===== src/rtl/regfile_wport_arb.sv =====
// rtl/regfile_wport_arb.sv - register file write-port arbiter with result FIFO and pending scoreboard
// Pipeline writeback always wins the port; long-latency results queue and drain in free slots.
module regfile_wport_arb #(
  parameter int DEPTH      = 2,
  parameter int STARVE_MAX = 4
) (
  input  logic        clk,
  input  logic        clrn,
  input  logic        i_pipe_we,
  input  logic [4:0]  i_pipe_wn,
  input  logic [31:0] i_pipe_d,
  input  logic        i_lu_valid,
  input  logic [4:0]  i_lu_wn,
  input  logic [31:0] i_lu_d,
  output logic        o_lu_ready,
  input  logic        i_iss_valid,
  input  logic [4:0]  i_iss_wn,
  input  logic [4:0]  i_rna,
  input  logic [4:0]  i_rnb,
  input  logic [4:0]  i_rnw,
  output logic        o_busy_a,
  output logic        o_busy_b,
  output logic        o_busy_w,
  output logic        o_stall_req,
  output logic        o_rf_we,
  output logic [4:0]  o_rf_wn,
  output logic [31:0] o_rf_d
);

  localparam int AW = $clog2(DEPTH);
  localparam int CW = $clog2(DEPTH + 1);
  localparam int SW = $clog2(STARVE_MAX + 1);
  localparam logic [CW-1:0] L_DEPTH = CW'(DEPTH);
  localparam logic [SW-1:0] L_SMAX  = SW'(STARVE_MAX);

  logic [4:0]    r_fifo_wn [DEPTH];
  logic [31:0]   r_fifo_d  [DEPTH];
  logic [AW-1:0] r_wp;
  logic [AW-1:0] r_rp;
  logic [CW-1:0] r_cnt;
  logic [SW-1:0] r_starve;
  logic [31:0]   r_pending;

  logic        w_pipe_real;
  logic        w_empty;
  logic        w_pop;
  logic        w_push;
  logic [4:0]  w_head_wn;
  logic [31:0] w_head_d;

  assign w_pipe_real = i_pipe_we && (i_pipe_wn != 5'd0);
  assign w_empty     = (r_cnt == '0);
  assign w_pop       = !w_empty && !w_pipe_real;
  assign w_head_wn   = r_fifo_wn[r_rp];
  assign w_head_d    = r_fifo_d[r_rp];
  // Readiness is gated by clrn so nothing is accepted while reset is held.
  assign o_lu_ready  = clrn && (r_cnt < L_DEPTH);
  assign w_push      = i_lu_valid && o_lu_ready;

  assign o_busy_a    = r_pending[i_rna];
  assign o_busy_b    = r_pending[i_rnb];
  assign o_busy_w    = r_pending[i_rnw];
  assign o_stall_req = (r_starve == L_SMAX);

  always_comb begin
    o_rf_we = 1'b0;
    o_rf_wn = 5'd0;
    o_rf_d  = 32'd0;
    if (clrn) begin
      if (w_pipe_real) begin
        o_rf_we = 1'b1;
        o_rf_wn = i_pipe_wn;
        o_rf_d  = i_pipe_d;
      end else if (w_pop && (w_head_wn != 5'd0)) begin
        o_rf_we = 1'b1;
        o_rf_wn = w_head_wn;
        o_rf_d  = w_head_d;
      end
    end
  end

  always_ff @(posedge clk) begin
    if (w_push) begin
      r_fifo_wn[r_wp] <= i_lu_wn;
      r_fifo_d[r_wp]  <= i_lu_d;
    end
  end

  always_ff @(posedge clk or negedge clrn) begin
    if (!clrn) begin
      r_wp  <= '0;
      r_rp  <= '0;
      r_cnt <= '0;
    end else begin
      if (w_push) r_wp <= r_wp + 1'b1;
      if (w_pop)  r_rp <= r_rp + 1'b1;
      if (w_push && !w_pop)      r_cnt <= r_cnt + 1'b1;
      else if (w_pop && !w_push) r_cnt <= r_cnt - 1'b1;
    end
  end

  always_ff @(posedge clk or negedge clrn) begin
    if (!clrn)                 r_starve <= '0;
    else if (w_empty || w_pop) r_starve <= '0;
    else if (r_starve != L_SMAX) r_starve <= r_starve + 1'b1;
  end

  // The set is written after the clear so a same-cycle issue to the retiring register keeps it busy.
  always_ff @(posedge clk or negedge clrn) begin
    if (!clrn) begin
      r_pending <= 32'd0;
    end else begin
      if (w_pop) r_pending[w_head_wn] <= 1'b0;
      if (i_iss_valid && (i_iss_wn != 5'd0)) r_pending[i_iss_wn] <= 1'b1;
    end
  end

endmodule

===== config.mk =====
export PLATFORM = asap7
export DESIGN_NAME = regfile_wport_arb
export DESIGN_NICKNAME = d
export VERILOG_FILES = /design/src/rtl/regfile_wport_arb.sv
export SDC_FILE = /design/constraint.sdc
export NUM_CORES = 1
export LEC_CHECK = 0
export ABC_AREA = 1
export BUFFER_PORTS_ARGS = -buffer_cell BUFx4_ASAP7_75t_R
export CAP_MARGIN = 20
export CORE_AREA = 2.5 2.5 23.3 18.4
export CORNER = WC
export DETAILED_ROUTE_END_ITERATION = 12
export DIE_AREA = 0 0 25.8 20.9
export GPL_TIMING_DRIVEN = 0
export PLACE_DENSITY = 0.65
export SLEW_MARGIN = 25
export SYNTH_ARGS = -nofsm -noshare
export SYNTH_HDL_FRONTEND = slang
export SYNTH_SLANG_ARGS = --single-unit

===== constraint.sdc =====
# times in ps, capacitances in fF
create_clock -name clk -period 610 [get_ports clk]
set_input_delay 61 -clock clk [delete_from_list [all_inputs] [get_ports clk]]
set_output_delay 61 -clock clk [all_outputs]
set_load 1 [all_outputs]

# Yosys cells after proc, flatten, opt, wreduce, memory -nomap -nowiden

Memory sizes are Yosys's and may differ from the RTL's.
Index checks and enable logic that the tools add are counted.

Eq/ne operators: 2
Bitwise operators: 3
$add $sub $neg: 5
Reductions and logical operators: 21
Magnitude comparators: 8
Muxes and demuxes: 27

Operators with widths:

| operator            | number |
|---|---|
| $mux 32             | 5 |
| $and 32x32->32      | 1 |
| $not 32->32         | 1 |
| $or 32x32->32       | 1 |
| $lt 5x6->1 const B  | 5 |
| $bmux 1 s5          | 3 |
| $mux 5              | 3 |
| $reduce_bool 5->1   | 3 |
| $demux 1 s5         | 2 |
| $ge 5x1->1 const B  | 2 |
| $logic_and 1x1->1   | 10 |
| $mux 1              | 10 |
| $mux 3              | 2 |
| $logic_not 1->1     | 4 |
| $mux 2              | 2 |
| $reduce_bool 2->1   | 2 |
| $add 3x1->3 const B | 1 |
| $eq 3x3->1 const B  | 1 |
| $ne 3x3->1 const B  | 1 |
| $add 1x1->1 const B | 2 |
| $add 2x1->2 const B | 1 |
| $logic_not 2->1     | 1 |
| $lt 2x2->1 const B  | 1 |
| $sub 2x1->2 const B | 1 |
| $logic_or 1x1->1    | 1 |

Output and inout bits: 43
Bits of input ports: 99
Memories kept: 2
Logic and storage cells: 73
Bits in registers: 39
RAM bits: 74

Memories:

| memory    | depth | width | read ports | clocked after Yosys merged registers in | wr ports | line | text |
|---|---|---|---|---|---|---|---|
| r_fifo_d  | 2     | 32    | 1          | 0                                       | 1        | 37   | `logic [31:0] r_fifo_d [DEPTH];` |
| r_fifo_wn | 2     | 5     | 1          | 0                                       | 1        | 36   | `logic [4:0] r_fifo_wn [DEPTH];` |

# Depth between registers and ports, before layout

Gate-level depths: netlist (run 1).
An unclocked memory read counts as a cell.

Depth after elaboration: 10
Mapped depth: 9
Depth with buffers taken out: 8

# Worst setup path before layout (run 1)

Ideal clock, no wire load.

Kind: register to output
Start: reg r_rp
End: out o_rf_d[22]
Data arrival time: 407.2 ps
Buffers on the path: 2
Cell stages (with the launch flop): 9
Setup slack: 141.8 ps
Data required time: 549.0 ps
Path through: DFFASRHQNx1 > BUFx12f > NAND2x2 > OAI21x1 > NAND3x2 > OAI21x1 > BUFx6f > OAI21x1 > AND2x4

Longest elaborated chain between the ends: 6
Elaborated cells on any way between the ends: 7
Classes of those cells: mux (3); reduce/logical (2); memory (2)

RTL lines:

| item                     | line | text |
|---|---|---|
| start: declaration       | 39   | `logic [AW-1:0] r_rp;` |
| start signal: assignment | 96   | `if (w_pop) r_rp <= r_rp + 1'b1;` |
| $mem_v2 2x5              | n/a  |  |
| $reduce_bool 5->1        | 74   | `end else if (w_pop && (w_head_wn != 5'd0)) begin` |
| $logic_and 1x1->1        | 74   |  |
| $mux 32 *                | 74   |  |
| $mux 32 *                | 70   | `if (w_pipe_real) begin` |
| $mux 32 *                | 69   | `if (clrn) begin` |
| end: declaration         | 27   | `output logic [31:0] o_rf_d` |

Every way passes the cells marked *; elsewhere a longest branch is shown, timed or not.

# Worst setup path in the final report (run 1)

Start: reg r_rp
End: out o_rf_d[20]

Same word-level chain as after synthesis.

==> results of run 1 <==
timing repair:
action	CTS	global route
gates cloned	1	0
hold buffers	44	1
setup buffers	11	1
gates resized for setup	52	23
setup endpoints to repair	33	31
pin swaps	7	8
endpoints found under the hold margin	100	3
through the flow:
stage / setup slack, ps / hold WS, ps / setup TNS [ps] / power [uW] / instances
finish: -3.47 / 6.05 / -4.76 / 1170 / 1305
CTS: -6.07 / 0.497 / -13.2 / 1170 / 1301
global route: -23.5 / 2.45 / -616 / 1220 / 1305
floorplan: 142 / 32.8 / 0 / 823 / 967
global placement: 59.2 / 93.1 / 0 / 928 / 1213
detailed placement: 57.3 / 94.5 / 0 / 930 / 1213
Yosys cell counts, types with 4 or more instances:
cell           n
OAI21x1      119
AND3x1        35
BUFx2         47
BUFx3          6
DFFASRHQNx1   39
DFFHQNx1      74
OA21x2        74
AND2x4        29
NAND2x1      220
AND2x2        20
OR3x1         26
NOR2x1        12
INVx1        101
AO21x1        35
INVx2          4
AOI21x1       56
cells by family (layout without fill, tap and decap cells):
group                     after synthesis  count (layout)
buffers and inverters                 162             384
other                                   1              39
AOI/OAI and AO/OA                     289             289
and+or+nand+nor                       358             358
xor gates and xnor gates                6               6
DFF                                   113             113
routing by layer:
metal | routed length (um) | share of wire, % | GRT usage [%] | up-vias
M7 | 0 | 0 | 0 | -
M6 | 0 | 0 | 0 | 0
M5 | 222 | 7.3 | 2.99 | 0
M4 | 247 | 8.1 | 1.71 | 142
M3 | 1310 | 43 | 11.9 | 493
M2 | 1250 | 41 | 16.0 | 4779
M1 | - | - | - | 3463
worst reg2reg max path, delay by kind of cell (launching register included):
kind	cells	stage delay, ps
AOI/OAI and AO/OA	2	86
buffers and inverters	4	129
DFF	1	112
and+or+nand+nor	3	108
power by group:
part	internal, uW	total [uW]	leakage, uW	switching [uW]
logic	279	606	1.24	325
clock network	130	214	0.112	83.4
registers	315	354	0.324	38.6
state kept, by name, summed over array words and instances (netlist names):
name	cells
r_pending	32
r_wp	1
r_fifo_d	64
r_fifo_wn	10
r_rp	1
r_cnt	2
r_starve	3
how the worst max path moves through the flow:
stage / to / slack, ps / cells after the start
6_report: o_rf_d[20] / -3 / 12
2_1_floorplan: o_rf_d[22] / 142 / 8
3_5_place_dp: o_rf_d[28] / 57 / 8
3_3_place_gp: o_rf_d[30] / 59 / 9
4_1_cts: o_rf_d[31] / -6 / 12
5_1_grt: o_rf_d[20] / -23 / 12
cell type report:
class                      count  share of cell area [%]
sequential                   113                    25.4
multi-input combinational    653                    46.4
clock buffer                  20                    3.10
tie                           39                    1.19
clock inverter                12                    1.07
timing repair buffer         190                    13.7
tap                          116                    2.36
inverter                     105                    3.26
buffer                        57                    3.51
==> flow_summary.html, run 1 <==
<table>
<tr><th>Metric</th><th>Value</th></tr>
<tr><th colspan="2">Synthesis</th></tr>
<tr><td>Seq cells post-synth</td><td>roughly 110</td></tr>
<tr><td>Post-synthesis adder-cell area fraction</td><td>0%</td></tr>
<tr><td>Biggest area contributors in the synthesized netlist</td><td>DFFHQNx1 (19%), NAND2x1 (17%), DFFASRHQNx1 (13%), OAI21x1 (12%), OA21x2 (6.7%)</td></tr>
<tr><td>Combinational family with the most area after synthesis</td><td>simple AND/OR/NAND/NOR gates</td></tr>
<tr><td>Xor and xnor area share after synthesis</td><td>0.858%</td></tr>
<tr><td>Sequential-to-total area share from yosys stat</td><td>between 30% and 40%</td></tr>
<tr><td>Primary flip-flop cell chosen by synthesis mapping</td><td>DFFHQNx1</td></tr>
<tr><td>Post-synthesis async set-or-reset flop share</td><td>between 30% and 40%</td></tr>
<tr><td>Synthesized-area fraction occupied by ao, oa, aoi and oai cells</td><td>roughly 28%</td></tr>
<tr><td>Post-synth design cell area</td><td>112 sq um</td></tr>
<tr><td>Synthesis warning total</td><td>1</td></tr>
<tr><td>Syn Inst Count</td><td>around 930</td></tr>
<tr><td>Simple-Gate Fraction of Synth Area</td><td>~30%</td></tr>
<tr><td>Count of cell types in the netlist</td><td>32</td></tr>
<tr><td>Mean post-synth cell area</td><td>about 0.12 sq um</td></tr>
<tr><td>Fraction of synthesized cell area taken by the top area cell type</td><td>just under 20%</td></tr>
<tr><td>Cell type with the largest total area after synthesis</td><td>DFFHQNx1</td></tr>
<tr><th colspan="2">Route</th></tr>
<tr><td>Iteration-0 DRC Markers</td><td>between 100 and 150</td></tr>
<tr><td>Final ANT Viol Nets</td><td>0</td></tr>
<tr><td>Average wire per cell in the routed design</td><td>~2.3 um</td></tr>
<tr><td>Post-detailed-route DRC marker count</td><td>0</td></tr>
<tr><td>Total Routed Length</td><td>3030 um</td></tr>
<tr><td>Vias</td><td>slightly below 9,000</td></tr>
<tr><td>First-pass DRT Iterations</td><td>4</td></tr>
<tr><td>Drt via density</td><td>approximately 7</td></tr>
<tr><th colspan="2">Timing</th></tr>
<tr><td>Transition time at the pin with the least slew margin</td><td>about 160 ps</td></tr>
<tr><td>Fmax</td><td>~1.6 GHz</td></tr>
<tr><td>Worst Slack Setup Final</td><td>-3.47 ps</td></tr>
<tr><td>Clock Skew</td><td>about 8.3 ps</td></tr>
<tr><td>Final number of max-transition violations</td><td>0</td></tr>
<tr><td>Worst slew margin relative to its limit</td><td>48.5%</td></tr>
<tr><td>Final number of setup-violating endpoints</td><td>3</td></tr>
<tr><td>Tmin final</td><td>slightly above 600 ps</td></tr>
<tr><td>Hold Fails Final Rpt</td><td>0</td></tr>
<tr><td>Part of the cycle the worst path needs</td><td>101%</td></tr>
<tr><td>Setup repair after global routing missed its margin</td><td>yes</td></tr>
<tr><th colspan="2">Pwr</th></tr>
<tr><td>Lkg Pwr</td><td>between 1.5 and 2 uW</td></tr>
<tr><td>Power density cells</td><td>roughly 8200 nW/um^2</td></tr>
<tr><td>Worst voltage drop across the vdd grid</td><td>roughly 2800 uV</td></tr>
<tr><th colspan="2">Setup path</th></tr>
<tr><td>Buffer and inverter count on the worst path</td><td>6</td></tr>
<tr><td>Data required time of the critical path</td><td>approximately 550 ps</td></tr>
<tr><td>Most used cell, CP</td><td>OAI21x1</td></tr>
<tr><td>Register-to-register path setup slack</td><td>~140 ps</td></tr>
<tr><td>Cell depth of the worst flop-to-flop path</td><td>9</td></tr>
<tr><td>Data arrival time of the worst path</td><td>about 550 ps</td></tr>
<tr><td>CP max-delay cell</td><td>DFFASRHQNx1</td></tr>
<tr><td>Crit Path Max Fanout</td><td>10</td></tr>
<tr><td>Cell chain of the critical path</td><td>BUFx3, NAND2x2, OAI21x1, INVx2, NOR2x2, INVx2, OAI21x1, BUFx6f, BUFx12f, OAI21x1, AND2x4, BUFx6f</td></tr>
<tr><td>R2R Path Start</td><td>r_rp</td></tr>
<tr><td>Kind of capture point of the worst setup path</td><td>primary output</td></tr>
<tr><td>Kind of cell adding the most delay to the critical path</td><td>buffers and inverters</td></tr>
<tr><td>Crit path kind</td><td>register to primary output</td></tr>
<tr><td>Reg-to-Reg End</td><td>r_pending[0]</td></tr>
<tr><td>Critical path startpoint category</td><td>register</td></tr>
<tr><td>Slowest stage delay, CP</td><td>between 100 and 150 ps</td></tr>
<tr><td>Start point of the critical path</td><td>r_rp</td></tr>
<tr><th colspan="2">Hold path</th></tr>
<tr><td>Hold path cells</td><td>3</td></tr>
<tr><td>Worst min-delay path startpoint</td><td>i_iss_wn[1]</td></tr>
<tr><td>Min-delay worst type</td><td>primary input to register</td></tr>
<tr><td>Sink of the worst hold path</td><td>r_pending[5]</td></tr>
<tr><th colspan="2">CTS</th></tr>
<tr><td>Htree depth</td><td>4</td></tr>
<tr><td>Num Clock Sinks</td><td>113</td></tr>
<tr><td>Buffer depth of the longest clock path</td><td>2</td></tr>
<tr><td>TritonCTS Buffers</td><td>17</td></tr>
<tr><td>Insertion delay to the later sink of the worst-skew pair</td><td>about 120 ps</td></tr>
<tr><td>Clock input transition at the sequential cells of the worst setup and hold paths</td><td>approximately 23 ps</td></tr>
<tr><td>Clock tree from TritonCTS</td><td>done</td></tr>
<tr><td>Root buf cell</td><td>BUFx4</td></tr>
<tr><th colspan="2">Placement</th></tr>
<tr><td>Count of buffers from port buffering</td><td>between 100 and 150</td></tr>
<tr><td>Half-perimeter wire length after placement</td><td>2360 um</td></tr>
<tr><td>Routability congestion estimate</td><td>0.550</td></tr>
<tr><td>Post-DP Area</td><td>approximately 130 sq um</td></tr>
<tr><th colspan="2">Run status</th></tr>
<tr><td>Result of the run</td><td>finished, violations left</td></tr>
<tr><td>Failing checks</td><td>setup timing</td></tr>
<tr><th colspan="2">Final layout</th></tr>
<tr><td>Multi-input logic area</td><td>roughly 66 sq um</td></tr>
<tr><td>Area Overhead vs Synth</td><td>27.7%</td></tr>
<tr><td>Ant diodes</td><td>0</td></tr>
<tr><td>Filler cell count in the final layout</td><td>1,638</td></tr>
<tr><td>End-of-flow core utilization</td><td>44.1%</td></tr>
<tr><td>Most common library cell in the layout ignoring fill and taps</td><td>NAND2x1</td></tr>
<tr><td>Area of all placed cells without fillers</td><td>around 140 sq um</td></tr>
<tr><td>Net count reported at finish</td><td>approximately 1,300</td></tr>
<tr><td>Storage cell area</td><td>approximately 36 sq um</td></tr>
<tr><td>Share of cells above drive strength 1</td><td>35.4%</td></tr>
<tr><td>Most frequent cells in the layout</td><td>NAND2x1 (219), OAI21x1 (119), INVx1 (100), BUFx4 (100), BUFx2 (99)</td></tr>
<tr><th colspan="2">Flow run</th></tr>
<tr><td>Number of violations of the max-capacitance limit</td><td>0</td></tr>
<tr><th colspan="2">Die</th></tr>
<tr><td>CORE AREA</td><td>325 sq um</td></tr>
<tr><td>Top Ports</td><td>about 140</td></tr>
<tr><td>Starting Density</td><td>about 35%</td></tr>
<tr><td>Area of the die</td><td>between 500 and 600 sq um</td></tr>
<tr><td>Die Height</td><td>between 20 and 25 um</td></tr>
<tr><td>Die Width</td><td>about 26 um</td></tr>
<tr><td>Number of cell rows</td><td>58</td></tr>
<tr><th colspan="2">Global routing</th></tr>
<tr><td>Largest net degree at the start of global routing</td><td>31</td></tr>
<tr><td>First-pass GRT wire length</td><td>roughly 4500 um</td></tr>
<tr><td>Global-route usage over all layers</td><td>between 6 and 7%</td></tr>
<tr><td>Number of global-route vias before repair</td><td>8,009</td></tr>
<tr><td>Total global routing overflow</td><td>0</td></tr>
</table>
(Power assumes the default switching activity.)
==> run 2, diff against run 1 <==
PLACE_DENSITY = 0.53   (was 0.65)
==> run 2 against run 1 <==
Net effect:
- the flow still finishes with violations (setup timing)
- worst hold slack better by 6.5 ps
- first-iteration DRC count increased by 44%
- core utilization fell by 0.72 points
- flip-flop and latch count unchanged
- register-to-register slack gained 11 ps
- critical path depth is 2 lower
- fmax down 0.80%
- combinational power shrank 0.7%
- cell area shrank 1.6%
- routed wire length rose by 4.5%
- critical path type unchanged
- critical endpoint is now o_rf_d[24]
- largest power group unchanged
==> flow_summary.html, run 2 (synthesized netlist as in run 1, its figures left out) <==
<table>
<tr><th>Metric</th><th>Value</th></tr>
<tr><th colspan="2">CTS</th></tr>
<tr><td>Clock tree from TritonCTS</td><td>done (unchanged)</td></tr>
<tr><td>Num Clock Sinks</td><td>113 (unchanged)</td></tr>
<tr><td>Root buf cell</td><td>BUFx4 (unchanged)</td></tr>
<tr><td>Clock input transition at the sequential cells of the worst setup and hold paths</td><td>21 ps (was 23 ps)</td></tr>
<tr><td>Insertion delay to the later sink of the worst-skew pair</td><td>124 ps (about the same)</td></tr>
<tr><td>Htree depth</td><td>4 (unchanged)</td></tr>
<tr><td>Buffer depth of the longest clock path</td><td>2 (unchanged)</td></tr>
<tr><td>TritonCTS Buffers</td><td>17 (unchanged)</td></tr>
<tr><th colspan="2">Setup path</th></tr>
<tr><td>Slowest stage delay, CP</td><td>116 ps (was 112 ps)</td></tr>
<tr><td>Crit Path Max Fanout</td><td>10 (unchanged)</td></tr>
<tr><td>Kind of cell adding the most delay to the critical path</td><td>buffers and inverters (unchanged)</td></tr>
<tr><td>Cell chain of the critical path</td><td>BUFx12f, NAND2x2, OAI21x1, NAND3x2, OAI21x1, BUFx3, BUFx6f, OAI21x1, AND2x4, BUFx4 (was BUFx3, NAND2x2, OAI21x1, INVx2, NOR2x2, INVx2, OAI21x1, BUFx6f, BUFx12f, OAI21x1, AND2x4, BUFx6f)</td></tr>
<tr><td>CP max-delay cell</td><td>DFFASRHQNx1 (unchanged)</td></tr>
<tr><td>Data arrival time of the worst path</td><td>557 ps (was 552 ps)</td></tr>
<tr><td>Data required time of the critical path</td><td>549 ps (about the same)</td></tr>
<tr><td>Register-to-register path setup slack</td><td>154 ps (was 143 ps)</td></tr>
<tr><td>Critical path startpoint category</td><td>register (unchanged)</td></tr>
<tr><td>Crit path kind</td><td>register to primary output (unchanged)</td></tr>
<tr><td>Buffer and inverter count on the worst path</td><td>4 (was 6)</td></tr>
<tr><td>Kind of capture point of the worst setup path</td><td>primary output (unchanged)</td></tr>
<tr><td>Most used cell, CP</td><td>OAI21x1 (unchanged)</td></tr>
<tr><th colspan="2">Die</th></tr>
<tr><td>Die Width</td><td>25.8 um (unchanged)</td></tr>
<tr><td>Area of the die</td><td>539 sq um (unchanged)</td></tr>
<tr><td>Starting Density</td><td>34.5% (unchanged)</td></tr>
<tr><td>Number of cell rows</td><td>58 (unchanged)</td></tr>
<tr><td>CORE AREA</td><td>325 sq um (unchanged)</td></tr>
<tr><td>Top Ports</td><td>142 (unchanged)</td></tr>
<tr><td>Die Height</td><td>20.9 um (unchanged)</td></tr>
<tr><th colspan="2">Pwr</th></tr>
<tr><td>Power density cells</td><td>8240 nW/um^2 (was 8200 nW/um^2)</td></tr>
<tr><td>Power consumption</td><td>1160 uW (was 1170 uW)</td></tr>
<tr><td>Worst voltage drop across the vdd grid</td><td>3060 uV (was 2760 uV)</td></tr>
<tr><td>Lkg Pwr</td><td>1.60 uW (was 1.68 uW)</td></tr>
<tr><th colspan="2">Placement</th></tr>
<tr><td>Half-perimeter wire length after placement</td><td>2480 um (was 2360 um)</td></tr>
<tr><td>Routability congestion estimate</td><td>0.541 (was 0.550)</td></tr>
<tr><td>Count of buffers from port buffering</td><td>130 (unchanged)</td></tr>
<tr><th colspan="2">Global routing</th></tr>
<tr><td>Global-route usage over all layers</td><td>7.02% (was 6.66%)</td></tr>
<tr><td>Largest net degree at the start of global routing</td><td>26 (was 31)</td></tr>
<tr><td>Number of global-route vias before repair</td><td>8,002 (was 8,009)</td></tr>
<tr><td>Total global routing overflow</td><td>0 (unchanged)</td></tr>
<tr><td>First-pass GRT wire length</td><td>4710 um (was 4530 um)</td></tr>
<tr><th colspan="2">Final layout</th></tr>
<tr><td>Number of flip-flops in the largest register</td><td>64 (unchanged)</td></tr>
<tr><td>Area Overhead vs Synth</td><td>25.6% (was 27.7%)</td></tr>
<tr><td>Registers with the highest flip-flop counts</td><td>r_fifo_d: 64 flops, r_pending: 32 flops, r_fifo_wn: 10 flops (unchanged)</td></tr>
<tr><td>Biggest register</td><td>r_fifo_d (unchanged)</td></tr>
<tr><td>Most frequent cells in the layout</td><td>NAND2x1 (219), BUFx4 (131), OAI21x1 (119), BUFx2 (101), INVx1 (100) (was NAND2x1 (219), OAI21x1 (119), INVx1 (100), BUFx4 (100), BUFx2 (99))</td></tr>
<tr><td>Net count reported at finish</td><td>1,277 (was 1,275)</td></tr>
<tr><td>Ant diodes</td><td>0 (unchanged)</td></tr>
<tr><td>End-of-flow core utilization</td><td>43.4% (was 44.1%)</td></tr>
<tr><td>Filler cell count in the final layout</td><td>1,773 (was 1,638)</td></tr>
<tr><td>Share of cells above drive strength 1</td><td>35.5% (was 35.4%)</td></tr>
<tr><td>Most common library cell in the layout ignoring fill and taps</td><td>NAND2x1 (unchanged)</td></tr>
<tr><th colspan="2">Hold path</th></tr>
<tr><td>Min-delay worst type</td><td>primary input to register (unchanged)</td></tr>
<tr><th colspan="2">Flow run</th></tr>
<tr><td>Number of violations of the max-capacitance limit</td><td>0 (unchanged)</td></tr>
<tr><th colspan="2">Timing</th></tr>
<tr><td>Worst slew margin relative to its limit</td><td>40.9% (was 48.5%)</td></tr>
<tr><td>Tmin final</td><td>618 ps (was 613 ps)</td></tr>
<tr><td>Fmax</td><td>1.62 GHz (was 1.63 GHz)</td></tr>
<tr><td>Worst Slack Setup Final</td><td>-8.41 ps (was -3.47 ps)</td></tr>
<tr><td>Final number of max-transition violations</td><td>0 (unchanged)</td></tr>
<tr><td>Hold Fails Final Rpt</td><td>0 (unchanged)</td></tr>
<tr><td>Final number of setup-violating endpoints</td><td>32 (was 3)</td></tr>
<tr><td>TNS Setup</td><td>-189 ps (was -4.76 ps)</td></tr>
<tr><td>Setup repair after global routing missed its margin</td><td>yes (unchanged)</td></tr>
<tr><td>Part of the cycle the worst path needs</td><td>101% (about the same)</td></tr>
<tr><td>Transition time at the pin with the least slew margin</td><td>189 ps (was 165 ps)</td></tr>
<tr><td>Clock Skew</td><td>7.59 ps (was 8.34 ps)</td></tr>
<tr><th colspan="2">Run status</th></tr>
<tr><td>Failing checks</td><td>setup timing (unchanged)</td></tr>
<tr><td>Result of the run</td><td>finished, violations left (unchanged)</td></tr>
<tr><th colspan="2">Route</th></tr>
<tr><td>Average wire per cell in the routed design</td><td>2.42 um (was 2.32 um)</td></tr>
<tr><td>Total Routed Length</td><td>3170 um (was 3030 um)</td></tr>
<tr><td>First-pass DRT Iterations</td><td>4 (unchanged)</td></tr>
<tr><td>Drt via density</td><td>6.70 (was 6.80)</td></tr>
<tr><td>Iteration-0 DRC Markers</td><td>167 (was 116)</td></tr>
<tr><td>Post-detailed-route DRC marker count</td><td>0 (unchanged)</td></tr>
<tr><td>Vias</td><td>8,760 (was 8,877)</td></tr>
<tr><td>Final ANT Viol Nets</td><td>0 (unchanged)</td></tr>
</table>
[run 2: per-layer routing]
| layer | routed length, um | vias up | global-route usage [%] |
|---|---|---|---|
| M5 | 167 | 2 | 2.24 |
| M4 | 231 | 119 | 2.39 |
| M7 | 0 | - | 0 |
| M1 | - | 3467 | - |
| M2 | 1500 | 4783 | 18.2 |
| M3 | 1270 | 389 | 11.6 |
| M6 | 0 | 0 | 0 |
[run 2: what timing repair did]
action | 4_1_cts | 5_1_grt
setup endpoints to repair | 33 | 35
endpoints found under the hold margin | 117 | 2
hold buffers | 46 | 1
setup buffers | 12 | 0
gates resized for setup | 18 | 1
pin swaps | 4 | 0
gates cloned | 3 | 0
[run 2: metrics by stage]
| step | std cells | hold slack, ps | setup WS, ps | area, sq um |
|---|---|---|---|---|
| after global routing | 1307 | 2.73 | -35.7 | 141 |
| final | 1307 | 12.6 | -8.41 | 141 |
| after global placement | 1213 | 93.8 | 45.3 | 130 |
| after floorplan | 967 | 32.8 | 142 | 114 |
| after detailed placement | 1213 | 94.2 | 49.3 | 130 |
| after CTS | 1306 | 0.723 | -10.8 | 141 |
[run 2: worst min-delay path, delay by kind of cell]
| kind | cells | cell delay (ps) |
|---|---|---|
| compound gates | 1 | 35 |
| buf+inv | 2 | 60 |
[run 2: worst paths after layout]
| check | startpoint | to | cells past startpoint |
|---|---|---|---|
| worst min-delay path | i_lu_d[10] | r_fifo_d[1][10] | 3 |
| worst max register to register | r_rp | r_pending[7] | 8 |
| min in group asynchronous | clrn | r_pending[17] | 4 |
| worst min register to register | r_cnt[0] | r_cnt[1] | 1 |
| max in group asynchronous | clrn | r_pending[0] | 5 |
| worst max-delay path | r_rp | o_rf_d[24] | 10 |
[run 2: final cells by class]
type,instances,area [sq um],area share [%]
Clock buffer,25,4.80,3.41
Tap cell,116,3.38,2.40
Buffer,57,4.75,3.37
Inverter,105,4.68,3.32
Multi-Input combinational cell,653,66.5,47.2
Tie cell,39,1.71,1.21
Clock inverter,7,0.525,0.373
Sequential cell,113,36.4,25.8
Timing Repair Buffer,192,18.2,12.9
[run 2: where the power goes]
| part | total (uW) | internal, uW | switching (uW) | leakage, uW |
|---|---|---|---|---|
| Combinational | 602 | 271 | 329 | 1.17 |
| Clock | 204 | 130 | 73.9 | 0.106 |
| Sequential | 355 | 316 | 38.9 | 0.324 |
==> run 3, diff against run 2 <==
PLACE_DENSITY = 0.55   (was 0.53)
clock period = 555 ps   (was 610 ps; I/O delays follow)
==> run 3 against run 2 <==
Net effect:
- clock-buffer cell count rose by 1
- the flow still finishes with violations (setup timing)
- worst hold slack got worse by 5.3 ps
- global-route usage barely moved
- clock power rose by 32%
- core utilization rose by 1.2 points
- clock skew rose by 0.075 ps
- cell area rose by 2.7%
- critical path type unchanged
- via count rose by 2.2%
- first-iteration DRC count fell by 43%
- critical endpoint is now o_rf_d[7]
==> flow_summary.html, run 3 (synthesized netlist as in run 1, its figures left out) <==
<table>
<tr><th>Metric</th><th>Value</th></tr>
<tr><th colspan="2">Timing</th></tr>
<tr><td>Transition time at the pin with the least slew margin</td><td>164 ps (was 189 ps)</td></tr>
<tr><td>Final number of max-transition violations</td><td>0 (unchanged)</td></tr>
<tr><td>Part of the cycle the worst path needs</td><td>111%</td></tr>
<tr><td>Final number of setup-violating endpoints</td><td>36 (was 32)</td></tr>
<tr><td>Setup repair after global routing missed its margin</td><td>yes (unchanged)</td></tr>
<tr><td>Fmax</td><td>1.62 GHz</td></tr>
<tr><td>Worst slew margin relative to its limit</td><td>48.7% (was 40.9%)</td></tr>
<tr><td>Hold slack final</td><td>7.28 ps (was 12.6 ps)</td></tr>
<tr><td>Tmin final</td><td>616 ps</td></tr>
<tr><td>Hold Fails Final Rpt</td><td>0 (unchanged)</td></tr>
<tr><td>Clock Skew</td><td>7.67 ps (was 7.59 ps)</td></tr>
<tr><td>Worst Slack Setup Final</td><td>-61.5 ps (was -8.41 ps)</td></tr>
<tr><th colspan="2">CTS</th></tr>
<tr><td>Num Clock Sinks</td><td>113 (unchanged)</td></tr>
<tr><td>TritonCTS Buffers</td><td>17 (unchanged)</td></tr>
<tr><td>Buffer depth of the longest clock path</td><td>2 (unchanged)</td></tr>
<tr><td>Root buf cell</td><td>BUFx4 (unchanged)</td></tr>
<tr><td>Insertion delay to the later sink of the worst-skew pair</td><td>125 ps (was 124 ps)</td></tr>
<tr><td>Clock input transition at the sequential cells of the worst setup and hold paths</td><td>22 ps (was 21 ps)</td></tr>
<tr><td>Clock tree from TritonCTS</td><td>done (unchanged)</td></tr>
<tr><td>Htree depth</td><td>4 (unchanged)</td></tr>
<tr><th colspan="2">Pwr</th></tr>
<tr><td>Power consumption</td><td>1330 uW (was 1160 uW)</td></tr>
<tr><td>Lkg Pwr</td><td>1.67 uW (was 1.60 uW)</td></tr>
<tr><td>Worst voltage drop across the vdd grid</td><td>3540 uV (was 3060 uV)</td></tr>
<tr><td>Power density cells</td><td>9160 nW/um^2 (was 8240 nW/um^2)</td></tr>
<tr><th colspan="2">Final layout</th></tr>
<tr><td>Number of flip-flops in the largest register</td><td>64 (unchanged)</td></tr>
<tr><td>Area Overhead vs Synth</td><td>29.1% (was 25.6%)</td></tr>
<tr><td>Registers with the highest flip-flop counts</td><td>r_fifo_d: 64 flops, r_pending: 32 flops, r_fifo_wn: 10 flops (unchanged)</td></tr>
<tr><td>Biggest register</td><td>r_fifo_d (unchanged)</td></tr>
<tr><td>Most frequent cells in the layout</td><td>NAND2x1 (219), BUFx2 (135), BUFx4 (131), OAI21x1 (119), INVx1 (98) (was NAND2x1 (219), BUFx4 (131), OAI21x1 (119), BUFx2 (101), INVx1 (100))</td></tr>
<tr><td>Final instance count without filler cells</td><td>1,339 (was 1,307)</td></tr>
<tr><td>Area of all placed cells without fillers</td><td>145 sq um (was 141 sq um)</td></tr>
<tr><td>Net count reported at finish</td><td>1,309 (was 1,277)</td></tr>
<tr><td>Share of cells above drive strength 1</td><td>37.4% (was 35.5%)</td></tr>
<tr><td>Most common library cell in the layout ignoring fill and taps</td><td>NAND2x1 (unchanged)</td></tr>
<tr><td>Ant diodes</td><td>0 (unchanged)</td></tr>
<tr><td>End-of-flow core utilization</td><td>44.6% (was 43.4%)</td></tr>
<tr><th colspan="2">Hold path</th></tr>
<tr><td>Hold path cells</td><td>4 (was 3)</td></tr>
<tr><td>Min-delay worst type</td><td>primary input to register (unchanged)</td></tr>
<tr><td>Worst min-delay path startpoint</td><td>i_iss_wn[3] (was i_lu_d[10])</td></tr>
<tr><td>Sink of the worst hold path</td><td>r_pending[20] (was r_fifo_d[1][10])</td></tr>
<tr><th colspan="2">Setup path</th></tr>
<tr><td>Reg-to-Reg End</td><td>r_pending[11] (was r_pending[7])</td></tr>
<tr><td>CP max-delay cell</td><td>DFFASRHQNx1 (unchanged)</td></tr>
<tr><td>Start point of the critical path</td><td>r_rp (unchanged)</td></tr>
<tr><td>Data required time of the critical path</td><td>500 ps (was 549 ps)</td></tr>
<tr><td>Cell depth of the worst flop-to-flop path</td><td>9 (was 8)</td></tr>
<tr><td>Kind of capture point of the worst setup path</td><td>primary output (unchanged)</td></tr>
<tr><td>Register-to-register path setup slack</td><td>76 ps (was 154 ps)</td></tr>
<tr><td>Most used cell, CP</td><td>OAI21x1 (unchanged)</td></tr>
<tr><td>Kind of cell adding the most delay to the critical path</td><td>buffers and inverters (unchanged)</td></tr>
<tr><td>R2R Path Start</td><td>r_rp (unchanged)</td></tr>
<tr><td>Cell chain of the critical path</td><td>BUFx12f, NAND2x2, OAI21x1, NAND3x2, OAI21x1, BUFx6f, BUFx12f, OAI21x1, AND2x4, BUFx4 (was BUFx12f, NAND2x2, OAI21x1, NAND3x2, OAI21x1, BUFx3, BUFx6f, OAI21x1, AND2x4, BUFx4)</td></tr>
<tr><td>Buffer and inverter count on the worst path</td><td>4 (unchanged)</td></tr>
<tr><td>Slowest stage delay, CP</td><td>115 ps (was 116 ps)</td></tr>
<tr><td>Critical path startpoint category</td><td>register (unchanged)</td></tr>
<tr><td>Crit path kind</td><td>register to primary output (unchanged)</td></tr>
<tr><td>Crit Path Max Fanout</td><td>10 (unchanged)</td></tr>
<tr><td>Data arrival time of the worst path</td><td>561 ps (was 557 ps)</td></tr>
<tr><th colspan="2">Global routing</th></tr>
<tr><td>Global-route usage over all layers</td><td>6.98% (was 7.02%)</td></tr>
<tr><td>Number of global-route vias before repair</td><td>8,114 (was 8,002)</td></tr>
<tr><td>Total global routing overflow</td><td>0 (unchanged)</td></tr>
<tr><td>Largest net degree at the start of global routing</td><td>40 (was 26)</td></tr>
<tr><td>First-pass GRT wire length</td><td>4700 um (was 4710 um)</td></tr>
<tr><th colspan="2">Route</th></tr>
<tr><td>M4 routed WL</td><td>245 um (was 231 um)</td></tr>
<tr><td>M3 layer wire length in the routed design</td><td>1300 um (was 1270 um)</td></tr>
<tr><td>Vias</td><td>8,957 (was 8,760)</td></tr>
<tr><td>Average wire per cell in the routed design</td><td>2.37 um (was 2.42 um)</td></tr>
<tr><td>Total Routed Length</td><td>3170 um (about the same)</td></tr>
<tr><td>M2 Routed Length</td><td>1400 um (was 1500 um)</td></tr>
<tr><td>Iteration-0 DRC Markers</td><td>96 (was 167)</td></tr>
<tr><td>First-pass DRT Iterations</td><td>4 (unchanged)</td></tr>
<tr><td>Drt via density</td><td>6.69 (was 6.70)</td></tr>
<tr><td>Final ANT Viol Nets</td><td>0 (unchanged)</td></tr>
<tr><td>Post-detailed-route DRC marker count</td><td>0 (unchanged)</td></tr>
<tr><th colspan="2">Placement</th></tr>
<tr><td>Post-DP Area</td><td>130 sq um (unchanged)</td></tr>
<tr><td>Routability congestion estimate</td><td>0.553 (was 0.541)</td></tr>
<tr><td>Placed cell count</td><td>1,213 (unchanged)</td></tr>
<tr><td>Half-perimeter wire length after placement</td><td>2440 um (was 2480 um)</td></tr>
<tr><td>Count of buffers from port buffering</td><td>130 (unchanged)</td></tr>
<tr><th colspan="2">Die</th></tr>
<tr><td>Die Height</td><td>20.9 um (unchanged)</td></tr>
<tr><td>CORE AREA</td><td>325 sq um (unchanged)</td></tr>
<tr><td>Starting Density</td><td>34.5% (unchanged)</td></tr>
<tr><td>Die Width</td><td>25.8 um (unchanged)</td></tr>
<tr><td>Area of the die</td><td>539 sq um (unchanged)</td></tr>
<tr><td>Top Ports</td><td>142 (unchanged)</td></tr>
<tr><td>Number of cell rows</td><td>58 (unchanged)</td></tr>
<tr><th colspan="2">Run status</th></tr>
<tr><td>Failing checks</td><td>setup timing (unchanged)</td></tr>
<tr><td>Result of the run</td><td>finished, violations left (unchanged)</td></tr>
<tr><th colspan="2">Flow run</th></tr>
<tr><td>Number of violations of the max-capacitance limit</td><td>0 (unchanged)</td></tr>
</table>
==> run 3: through the flow <==
stage / setup TNS [ps] / setup slack [ps]
2_1_floorplan: 0 / 92.3
3_3_place_gp: 0 / 3.52
3_5_place_dp: 0 / 4.09
4_1_cts: -1961 / -64.6
5_1_grt: -2767 / -87.2
6_report: -1872 / -61.5
==> run 3: how the worst max path moves through the flow <==
stage / end / depth (start not counted)
finish: o_rf_d[7] / 10
global route: o_rf_d[7] / 10
CTS: o_rf_d[7] / 10
detailed placement: o_rf_d[24] / 9
global placement: o_rf_d[30] / 9
floorplan: o_rf_d[22] / 8
==> run 3: worst reg2reg max path: stages (launching register included) <==
cell and delay, ps:
DFFASRHQNx1 115, BUFx12f 47, OAI21x1 29, INVx2 22, BUFx2 31, BUFx2 33, AND2x2 33, NAND2x1 76
OAI21x1 38, OAI21x1 17
==> run 3: final cells by class <==
cell class,instances,area (sq um)
Fill cell,1763,180
Multi-Input combinational cell,653,66.5
Sequential cell,113,36.4
Timing Repair Buffer,224,20.6
Clock buffer,26,5.93
Buffer,57,5.03
Inverter,105,4.71
Tap cell,116,3.38
Tie cell,39,1.71
Clock inverter,6,0.554
==> run 3: what timing repair did <==
action | CTS | global route
endpoints found under the setup margin | 36 | 38
pin swaps | 3 | 0
hold buffers | 45 | 34
gates cloned | 1 | 0
setup buffers | 12 | 3
endpoints found under the hold margin | 131 | 39
==> run 3: layer usage <==
| metal | GRT usage, % | vias up | share of wire, % |
|---|---|---|---|
| M7 | 0 | - | 0 |
| M6 | 0 | 0 | 0 |
| M5 | 2.81 | 0 | 6.8 |
| M4 | 2.62 | 127 | 7.7 |
| M3 | 11.7 | 419 | 41 |
| M2 | 17.2 | 4880 | 44 |
| M1 | - | 3531 | - |
==> run 3: power by group <==
part           total [uW]  internal, uW  switching (uW)
Clock                 270           183            87.3
Combinational         665           304             360
Sequential            390           347            43.0
